### src/rtl/script_fetcher.sv
// script_fetcher: streams 32-bit script words from a registered-read ROM into a
// valid/ready instruction stream, stopping after the END word. A small skid FIFO
// absorbs the one-cycle ROM latency against downstream backpressure.
module script_fetcher #(
   parameter int unsigned DEPTH      = 2,
   parameter logic [3:0]  END_OPCODE = 4'hF
) (
   input  logic        clk,
   input  logic        rst_n,
   input  logic        call_valid,
   output logic        call_ready,
   input  logic [8:0]  call_addr,
   input  logic        abort,
   output logic [8:0]  rom_addr,
   input  logic [31:0] rom_instr,
   output logic        instr_valid,
   input  logic        instr_ready,
   output logic [31:0] instr_data,
   output logic        instr_last,
   output logic        busy
);

   localparam int unsigned PW = (DEPTH > 1) ? $clog2(DEPTH) : 1;
   localparam int unsigned CW = $clog2(DEPTH + 1);

   typedef enum logic [1:0] {StIdle, StFetch, StDrain} state_e;

   state_e         state;
   logic [8:0]     pc;
   logic           inflight;
   logic           discard;
   logic [CW-1:0]  count;
   logic [CW-1:0]  count_next;
   logic [PW-1:0]  rd_ptr;
   logic [PW-1:0]  wr_ptr;
   logic [31:0]    mem_data [DEPTH];
   logic           mem_last [DEPTH];

   logic           pop;
   logic           push;
   logic           is_end;
   logic           ret_end;
   logic           issue;
   logic           accept;
   logic [31:0]    occ;
   logic           unused_addr;

   // Low address bits are ignored; the start address is always word aligned.
   assign unused_addr = ^call_addr[1:0];

   // Handshakes, issue decision and FIFO occupancy bookkeeping.
   always_comb begin
      pop        = instr_valid && instr_ready;
      push       = inflight && !discard;
      is_end     = (rom_instr[31:28] == END_OPCODE);
      ret_end    = push && is_end;
      // Occupancy after this cycle, counting the read still in flight.
      occ        = 32'(count) + 32'(inflight) - 32'(pop);
      issue      = (state == StFetch) && !abort && (occ < DEPTH);
      accept     = call_valid && call_ready && !abort;
      count_next = count + CW'(push) - CW'(pop);
   end

   // Status outputs follow the state register; rom_addr always presents pc.
   always_comb begin
      call_ready  = (state == StIdle);
      busy        = (state != StIdle);
      rom_addr    = pc;
      instr_valid = (count != '0);
      instr_data  = instr_valid ? mem_data[rd_ptr] : '0;
      instr_last  = instr_valid ? mem_last[rd_ptr] : 1'b0;
   end

   // Sequencer FSM with read tracking and FIFO pointers.
   always_ff @(posedge clk or negedge rst_n) begin
      if (!rst_n) begin
         state    <= StIdle;
         pc       <= '0;
         inflight <= 1'b0;
         discard  <= 1'b0;
         count    <= '0;
         rd_ptr   <= '0;
         wr_ptr   <= '0;
      end else if (abort) begin
         state    <= StIdle;
         inflight <= 1'b0;
         discard  <= 1'b0;
         count    <= '0;
         rd_ptr   <= '0;
         wr_ptr   <= '0;
      end else begin
         inflight <= issue;
         // A read issued alongside the END return is speculative; drop its data.
         discard  <= issue && ret_end;
         if (issue) begin
            pc <= pc + 9'd4;
         end
         if (push) begin
            wr_ptr <= (wr_ptr == PW'(DEPTH - 1)) ? '0 : wr_ptr + PW'(1);
         end
         if (pop) begin
            rd_ptr <= (rd_ptr == PW'(DEPTH - 1)) ? '0 : rd_ptr + PW'(1);
         end
         count <= count_next;
         unique case (state)
            StIdle: begin
               if (accept) begin
                  state <= StFetch;
                  pc    <= {call_addr[8:2], 2'b00};
               end
            end
            StFetch: begin
               if (ret_end) begin
                  state <= StDrain;
               end
            end
            StDrain: begin
               // No issues happen here, so an empty FIFO means nothing is pending.
               if (count_next == '0) begin
                  state <= StIdle;
               end
            end
            default: state <= StIdle;
         endcase
      end
   end

   // FIFO storage; contents are only visible while count is nonzero.
   always_ff @(posedge clk) begin
      if (push && !abort) begin
         mem_data[wr_ptr] <= rom_instr;
         mem_last[wr_ptr] <= is_end;
      end
   end

endmodule

### config.mk
export PLATFORM = asap7
export DESIGN_NAME = script_fetcher
export DESIGN_NICKNAME = d
export VERILOG_FILES = /design/src/rtl/script_fetcher.sv
export SDC_FILE = /design/constraint.sdc
export NUM_CORES = 1
export LEC_CHECK = 0
export BUFFER_PORTS_ARGS = -buffer_cell BUFx2_ASAP7_75t_R
export CORE_MARGIN = 2
export CORE_UTILIZATION = 45
export CORNER = BC
export DETAILED_ROUTE_END_ITERATION = 8
export PLACE_DENSITY = 0.73
export SYNTH_ARGS = -nofsm -noshare
export SYNTH_HDL_FRONTEND = slang
export SYNTH_SLANG_ARGS = --single-unit
### constraint.sdc
# times in ps, capacitances in fF
create_clock -name clk -period 190 [get_ports clk]
set_clock_uncertainty 10 [all_clocks]
set_input_delay 38 -clock clk [delete_from_list [all_inputs] [get_ports clk]]
set_output_delay 38 -clock clk [all_outputs]
set_load 5 [all_outputs]
==> results of run 1 <==
-- per-layer routing --
layer / vias to the layer above / track usage (%) / part of all wire (%)
M7: - / 0 / 0
M6: 0 / 0 / 0
M5: 0 / 3.13 / 6.2
M4: 67 / 2.67 / 8.1
M3: 221 / 12.2 / 48
M2: 2283 / 13.6 / 38
M1: 1741 / - / -
-- synth_stat cells (2+ instances only) --
library cell,count,area (µm²)
XNOR2x2,2,0.321
AND3x1,5,0.437
DFFHQNx1,66,19.2
AO21x1,37,3.24
DFFASRHQNx1,15,5.69
OR4x1,4,0.408
BUFx3,3,0.262
OA21x2,38,3.88
OA211x2,38,4.43
AND4x1,4,0.408
BUFx4f,2,0.233
OR3x1,3,0.262
INVx1,48,2.10
AND2x2,10,0.875
NOR2x1,41,3.59
BUFx2,24,1.75
AOI211x1,4,0.700
NAND2x1,70,6.12
AOI21x1,2,0.233
-- what timing repair did --
action | in CTS | in global routing
endpoints found under the setup margin | 41 | 48
pin swaps | 2 | 37
hold buffers | 36 | 1
gates resized for setup | 98 | 44
gates cloned | 3 | 4
setup buffers | 9 | 9
endpoints found under the hold margin | 80 | 1
-- power groups by stage --
stage | combinational, W | clock (W) | sequential, W
2_1_floorplan | 0.000578 | 0 | 0.00112
3_3_place_gp | 0.000693 | 0 | 0.00112
3_5_place_dp | 0.000705 | 0 | 0.00112
4_1_cts | 0.000786 | 0.000417 | 0.00110
5_1_grt | 0.000870 | 0.000438 | 0.00111
6_report | 0.000830 | 0.000414 | 0.00110
-- stage by stage --
step	instance area, µm²	total power (W)	setup TNS (ps)	std cells
floorplan	56.8	0.00170	0	448
global placement	65.3	0.00181	0	607
detailed placement	65.3	0.00183	0	607
CTS	73.1	0.00230	-1304	671
global route	75.8	0.00242	-1552	685
finish	75.8	0.00234	-1283	685
-- worst min path at each step --
| stage | startpoint | to | slack, ps |
|---|---|---|---|
| detailed placement | rst_n | rom_addr[3] | 34 |
| floorplan | rst_n | count[0] | 11 |
| global route | rom_instr[0] | mem_data[0][0] | 1 |
| finish | rom_instr[1] | mem_data[0][1] | 4 |
| global placement | rst_n | rom_addr[5] | 34 |
| CTS | call_addr[2] | rom_addr[2] | 0.7 |
-- cell usage in the layout (no fill, tap or decap), types with 4 or more instances in the layout --
cell,instances
AND2x2,10
AND3x1,5
AO21x1,38
AOI211x1,4
BUFx12f,4
BUFx2,85
BUFx3,35
BUFx4,9
BUFx6f,49
DFFASRHQNx1,15
DFFHQNx1,66
INVx1,45
INVx3,4
NAND2x1,68
NOR2x1,41
OA211x2,38
OA21x2,38
TIEHIx1,15
-- flip-flops by register name, indices dropped and copies added (netlist names) --
name / flops
count: 2
discard: 1
inflight: 1
mem_data: 64
mem_last: 2
rd_ptr: 1
rom_addr: 7
state: 2
wr_ptr: 1
-- tightest hold or removal path, stage by stage --
cell and delay (ps):
BUFx2 10, BUFx2 13, AO21x1 14
-- final cells by class --
cell class | count | area share (%)
clock inverters | 2 | 0.192
repair buffers | 171 | 22.8
clock buffers | 14 | 2.02
well taps | 80 | 3.08
tie cells | 17 | 0.981
inverters | 50 | 3.02
flip-flops and latches | 81 | 32.9
multi-input cells | 270 | 35.0
-- kinds of logic (layout without fill, tap and decap cells) --
kind of cell / after synthesis / after routing / synth area share (%)
simple gates: 143 / 143 / 22.8
compound gates: 124 / 125 / 23.4
flops: 81 / 81 / 44.4
buf+inv: 81 / 237 / 8.69
other cells: 2 / 17 / 0.156
xor+xnor: 2 / 2 / 0.571
==> qor.csv, run 1 <==
metric,value,unit
Switching Fraction,31.0,%
H-tree lvl count,3,
DR DRC count,0,
final hold vios,0,
clk slew on worst S/H paths,19,ps
leakage power,52.0,nW
Hold Crit Class,in -> reg,
GRT overflow,0,
CORE AREA,120,µm²
M2 wire length,473,µm
share of cells above drive strength 1,47.9,%
Die Outline Area,230,µm²
synthesized area per cell,0.130,µm²
GRT Overall Usage,6.43,%
Cell variety after synth,36,
M4 wire len,101,µm
Clk pwr share,17.7,%
RSZ-0062 raised after global routing,yes,
Final Setup Violations,34,
crit path cell chain,BUFx6f -> BUFx12f -> NAND2x1 -> OA211x2 -> BUFx6f,
Slew @ Worst Pin,52.0,ps
Crit path depth,5,
CP peak stage delay,44,ps
vias in the first global route,4045,
DP Worst Slack,1.12,ps
PwrDens,30900,nW/µm²
Seq. cell area,24.9,µm²
final cycle utilization of the critical path,121,%
"delay-heaviest family, CP",buffers and inverters,
Pre-antenna DRT Iters,2,
Final #Nets,646,
# diodes,0,
multi-input combinational cell area,26.5,µm²
hold path cells,3,
FILL cells,627,
"Seq/Total Area, Yosys",44.4,%
CP dominant cell by count,BUFx6f,
worst r2r src,rom_addr[4],
Max-slew headroom,83.8,%
Syn. warnings,1,
sequential share of power,46.9,%
Yosys reg bits,81,
initial DRC count,126,
Worst Path Buf+Inv,3,
area of the mapped netlist,56.2,µm²
Peak Freq,4360,MHz
CP startpoint kind,flip-flop,
max-cap violation count,0,
synth-to-layout area growth,34.9,%
IO Pins,91,
internal reg-to-reg setup slack,5,ps
CTS Buf Count,9,
final WL,1250,µm
crit path to,instr_data[17],
Pint,0.00162,W
Vias,4312,
clock buffer depth,2,
final core occ,63.4,%
I/O Buffers,86,
WS Path Type,reg -> out,
GP Congestion,0.513,
"Slew Viols, Final",0,
failing checks,negative setup slack,
"IR drop worst, VDD",14600,µV
DIE WIDTH,15.2,µm
clock root buffer,BUFx4,
Worst-Skew Late Latency,48,ps
vias per cell,6.29,
"Req. time, crit path",142,ps
Hold Slack,4.19,ps
Critical Path AT,181,ps
"FFs w/ async S/R, synth",18.5,%
setup ws final,-39.3,ps
ANT nets after route,0,
initial core utilization,47.0,%
largest net degree at the start of global routing,29,
Final min period,229,ps
Worst setup startpoint,rd_ptr,
first-pass GRT wire length,1920,µm
CP Capture Type,output port,
FF-to-FF End,rom_addr[6],
slowest CP cell,DFFASRHQNx1,
most common flop cell mapped by yosys,DFFHQNx1,
hpwl dp,825,µm
Die Ht,15.2,µm
Comb power frac,35.4,%
net switching power,0.000727,W
status,finished with violations,
row count,40,
CTS tree,built,
FF-to-FF path depth,6,
Cells after Synth,433,
post-DR wirelength/cell,1.82,µm
Crit Path Max Fanout,8,
WL M3,597,µm
clk sinks,81,
No activity file was read; power rests on OpenSTA's default activity.
==> run 2, diff against run 1 <==
clock period = 210 ps   (was 190 ps; I/O delays follow)
==> qor.csv, run 2 (same netlist as run 1, synthesis figures left out) <==
metric,value,unit,change
status,finished with violations,,
failing checks,negative setup slack,,
Final Cell Area,73.1,µm²,-3.5%
final core occ,61.1,%,-2.2 points
ANT nets after route,0,,unchanged
setup ws final,-23.8,ps,+15.6 ps
Max-slew headroom,74.4,%,-9.3 points
clock root buffer,BUFx4,,
vias in the first global route,4074,,+0.72%
# diodes,0,,unchanged
most frequent cells in the layout,"BUFx2 (89), NAND2x1 (67), DFFHQNx1 (66), INVx1 (48), BUFx6f (45)",,
post-DR wirelength/cell,1.84,µm,+1.0%
max-cap violation count,0,,unchanged
initial core utilization,47.0,%,unchanged
max reg flops,64,,unchanged
final hold vios,0,,unchanged
GP Congestion,0.522,,+1.7%
Pre-antenna DRT Iters,3,,+1
"Req. time, crit path",158,ps,+16 ps
Hold Crit Class,in -> reg,,
PwrDens,27900,nW/µm²,-9.7%
clk slew on worst S/H paths,17,ps,-2 ps
Peak Freq,4280,MHz,
CP Capture Type,output port,,
placed instance area,64.6,µm²,-1.2%
clk sinks,81,,unchanged
Final min period,234,ps,
IO Pins,91,,unchanged
"Slew Viols, Final",0,,unchanged
final cycle utilization of the critical path,111,%,
Critical Path AT,182,ps,about the same
Worst-Skew Late Latency,47,ps,about the same
"most common cell after layout, fill and taps aside",BUFx2,,
Final Setup Violations,33,,-2.9%
final WL,1220,µm,-2.8%
M4 wire len,99,µm,-2.0%
initial DRC count,72,,-43%
share of cells above drive strength 1,45.4,%,-2.5 points
synth-to-layout area growth,30.1,%,
CTS tree,built,,
first-pass GRT wire length,1930,µm,+0.52%
Final #Nets,620,,-4.0%
H-tree lvl count,3,,unchanged
"IR drop worst, VDD",11300,µV,-23%
Die Ht,15.2,µm,unchanged
CP startpoint kind,flip-flop,,
row count,40,,unchanged
M2 wire length,456,µm,-3.6%
WL M3,584,µm,-2.2%
WS Path Type,reg -> out,,
DR DRC count,0,,unchanged
DIE WIDTH,15.2,µm,unchanged
GRT overflow,0,,unchanged
clock buffer depth,2,,unchanged
Vias,4220,,-2.1%
Crit Path Max Fanout,8,,unchanged
GRT Overall Usage,6.48,%,+0.048 points
largest net degree at the start of global routing,27,,-6.9%
Slew @ Worst Pin,81.8,ps,+29.8 ps
I/O Buffers,86,,unchanged
Die Outline Area,230,µm²,unchanged
hpwl dp,815,µm,-1.2%
RSZ-0062 raised after global routing,yes,,
vias per cell,6.40,,+1.7%
Reg with most FFs,mem_data,,
leakage power,49.0,nW,-5.8%
CORE AREA,120,µm²,unchanged
CTS Buf Count,9,,unchanged
-- run 2: cell count changes in the layout (fill, tap and decap cells not counted), sizes merged --
cell | previous run | this run
AO21 | 39 | 38
BUF | 185 | 160
-- run 2: what timing repair did --
action                                 4_1_cts  5_1_grt
setup endpoints to repair                   34       34
endpoints found under the hold margin       77        1
pin swaps                                   30        8
resized for setup                          121        6
hold buffers                                34        1
gates cloned                                 6        0
setup buffers                                3        0
-- run 2: metrics by stage --
stage	TNS (ps)	setup slack, ps	hold slack, ps	total power (W)	cells
after global placement	0	15.7	34.3	0.00164	599
final	-735	-23.8	6.66	0.00204	659
after global routing	-963	-31.0	4.63	0.00211	659
after detailed placement	0	14.6	34.9	0.00165	599
after floorplan	0	17.7	15.1	0.00154	448
after CTS	-751	-24.1	0.547	0.00204	658
-- run 2: final timing paths --
kind                           startpoint              to  slack [ps]  depth (start not counted)
min in group asynchronous           rst_n     rom_addr[5]          11                          3
min reg2reg                mem_data[1][4]  mem_data[1][4]          35                          2
max                                rd_ptr  instr_data[31]         -24                          5
min                                 abort        count[1]           7                          3
max in group asynchronous           rst_n        inflight         168                          3
max reg2reg                      count[1]     rom_addr[8]          17                          5
-- run 2: area by class of cell --
| cell class | count | area [µm²] |
|---|---|---|
| fillers | 606 | 46.5 |
| multi-input cells | 269 | 26.5 |
| flip-flops and latches | 81 | 24.9 |
| repair buffers | 146 | 14.8 |
| well taps | 80 | 2.33 |
| inverters | 50 | 2.23 |
| clock buffers | 14 | 1.41 |
| tie cells | 17 | 0.744 |
| clock inverters | 2 | 0.146 |
-- run 2: power by group --
part / switching [W] / total (W) / internal (W)
Sequential: 0.000144 / 0.00100 / 0.000857
Clock: 0.000197 / 0.000351 / 0.000154
Combinational: 0.000302 / 0.000691 / 0.000390
Total: 0.000642 / 0.00204 / 0.00140
-- run 2: critical path: stages, from the launching register on --
cell	delay [ps]
DFFASRHQNx1	44
BUFx6f	21
BUFx12f	18
NAND2x1	6
OA211x2	27
BUFx6f	15
-- run 2: layer usage --
layer	global-route usage [%]	share of wire (%)	up-vias
M3	13.0	48	206
M7	0	0	-
M2	13.2	38	2260
M5	3.02	6.1	0
M6	0	0	0
M4	2.46	8.1	67
M1	-	-	1687
==> run 3, diff against run 2 <==
CORE_ASPECT_RATIO = 0.8   (was not set)
HOLD_SLACK_MARGIN = 15.0   (was not set)
==> qor.csv, run 3 (same netlist as run 1, synthesis figures left out) <==
metric,value,unit,change
status,finished with violations,,
failing checks,negative setup slack,,
DIE WIDTH,16.5,µm,+8.7%
first-pass GRT wire length,1970,µm,+2.2%
Reg with most FFs,mem_data,,
leakage power,48.5,nW,-0.85%
FILL cells,647,,+6.8%
crit path cell chain,BUFx6f -> BUFx12f -> NAND2x2 -> OA211x2 -> BUFx6f,,
post-DR wirelength/cell,1.76,µm,-4.4%
Peak Freq,4220,MHz,-1.5%
share of cells above drive strength 1,49.3,%,+3.8 points
clk sinks,81,,unchanged
RSZ-0062 raised after global routing,yes,,
Hold Slack,16.8,ps,+10.2 ps
Final Cell Area,74.8,µm²,+2.3%
Seq. cell area,24.9,µm²,unchanged
ANT nets after route,0,,unchanged
final WL,1220,µm,unchanged
"Req. time, crit path",158,ps,about the same
largest net degree at the start of global routing,43,,+59%
vias per cell,6.27,,-2.1%
final cycle utilization of the critical path,113,%,+1.6 points
clock root buffer,BUFx4,,
GRT Overall Usage,6.52,%,+0.043 points
Max-slew headroom,75.4,%,+0.93 points
final core occ,62.0,%,+0.82 points
GP Congestion,0.562,,+7.7%
I/O Buffers,86,,unchanged
GRT overflow,0,,unchanged
clock buffer depth,2,,unchanged
"most common cell after layout, fill and taps aside",BUFx2,,
Hold Crit Class,in -> reg,,
# diodes,0,,unchanged
hold path cells,4,,+1
FF-to-FF path depth,5,,unchanged
synth-to-layout area growth,33.2,%,
setup ws final,-27.2,ps,-3.46 ps
Die Outline Area,231,µm²,+0.23%
initial DRC count,104,,+44%
worst hold path endpoint,count[1],,
IO Pins,91,,unchanged
Crit Path Max Fanout,8,,unchanged
final total power,0.00208,W,+1.8%
multi-input combinational cell area,26.7,µm²,+0.66%
Critical Path AT,185,ps,+3 ps
slowest CP cell,DFFASRHQNx1,,
clk slew on worst S/H paths,19,ps,+2 ps
Pre-antenna DRT Iters,3,,unchanged
final hold vios,0,,unchanged
Final min period,237,ps,+3.46 ps
Final #Nets,658,,+6.1%
CP Capture Type,output port,,
CP dominant cell by count,BUFx6f,,
max reg flops,64,,unchanged
H-tree lvl count,3,,unchanged
FF-to-FF End,rom_addr[8],,
most frequent cells in the layout,"BUFx2 (130), DFFHQNx1 (66), NAND2x1 (64), INVx1 (48), NOR2x1 (41)",,
hpwl dp,822,µm,+0.83%
PwrDens,27800,nW/µm²,-0.50%
Slew @ Worst Pin,78.8,ps,-2.97 ps
CORE AREA,121,µm²,+0.98%
CP startpoint kind,flip-flop,,
CTS Buf Count,9,,unchanged
Vias,4319,,+2.3%
Worst-Skew Late Latency,47,ps,about the same
internal reg-to-reg setup slack,12,ps,-4 ps
"IR drop worst, VDD",7940,µV,-29%
worst r2r src,count[0],,
Final Setup Violations,33,,unchanged
CP peak stage delay,44,ps,about the same
max-cap violation count,0,,unchanged
CTS tree,built,,
DR DRC count,0,,unchanged
vias in the first global route,4125,,+1.3%
initial core utilization,46.5,%,-0.45 points
placed instance area,64.3,µm²,-0.45%
min-delay src,abort,,
row count,36,,-10%
Die Ht,14.0,µm,-7.8%
"Slew Viols, Final",0,,unchanged
WS Path Type,reg -> out,,
TNS Setup,-796,ps,-60.6 ps
[run 3: cell count changes in the layout (fill, tap and decap cells not counted), sizes merged]
cell and delta:
BUF +37, INV +1
[run 3: worst max-delay path by stage]
stage	from	end	slack [ps]	cells after the start
floorplan	count[0]	instr_data[22]	18	3
detailed placement	count[0]	instr_data[2]	13	4
global route	rd_ptr	instr_last	-34	5
global placement	count[0]	instr_data[2]	15	4
finish	rd_ptr	instr_data[5]	-27	5
CTS	rd_ptr	instr_data[7]	-25	5
[run 3: what timing repair did]
item,4_1_cts,5_1_grt
pin swaps,6,4
gates resized for setup,95,5
hold buffers,76,0
hold endpoints to repair,89,0
gates cloned,3,0
endpoints found under the setup margin,34,34
setup buffers,3,0
[run 3: area by class of cell]
type	count	share of cell area, %
clock inverters	3	0.390
flip-flops and latches	81	33.3
tie cells	17	0.994
repair buffers	184	22.0
clock buffers	13	1.89
inverters	50	2.98
well taps	72	2.81
multi-input cells	269	35.6
[run 3: worst max-delay path: cells and delay by family, from the launching register on]
kind,cells,cell delay (ps)
DFF,1,44
AOI/OAI and AO/OA,1,29
and+or+nand+nor,1,6
buffers and inverters,3,50
[run 3: power by group]
part / switching, W / leakage [nW] / internal (W)
Clock: 0.000208 / 1.32 / 0.000169
Sequential: 0.000146 / 11.4 / 0.000856
Combinational: 0.000304 / 35.8 / 0.000396
[run 3: layer usage]
metal	up-vias	global-route usage, %	wire, µm
M7	-	0	0
M6	0	0	0
M5	0	2.19	54
M4	63	2.70	117
M3	211	13.0	576
M2	2282	14.0	466
M1	1763	-	-
[run 3: through the flow]
step	instances	worst slack, ps
2_1_floorplan	448	17.7
3_3_place_gp	591	15.2
3_5_place_dp	591	12.9
4_1_cts	689	-25.5
5_1_grt	689	-33.7
6_report	689	-27.2
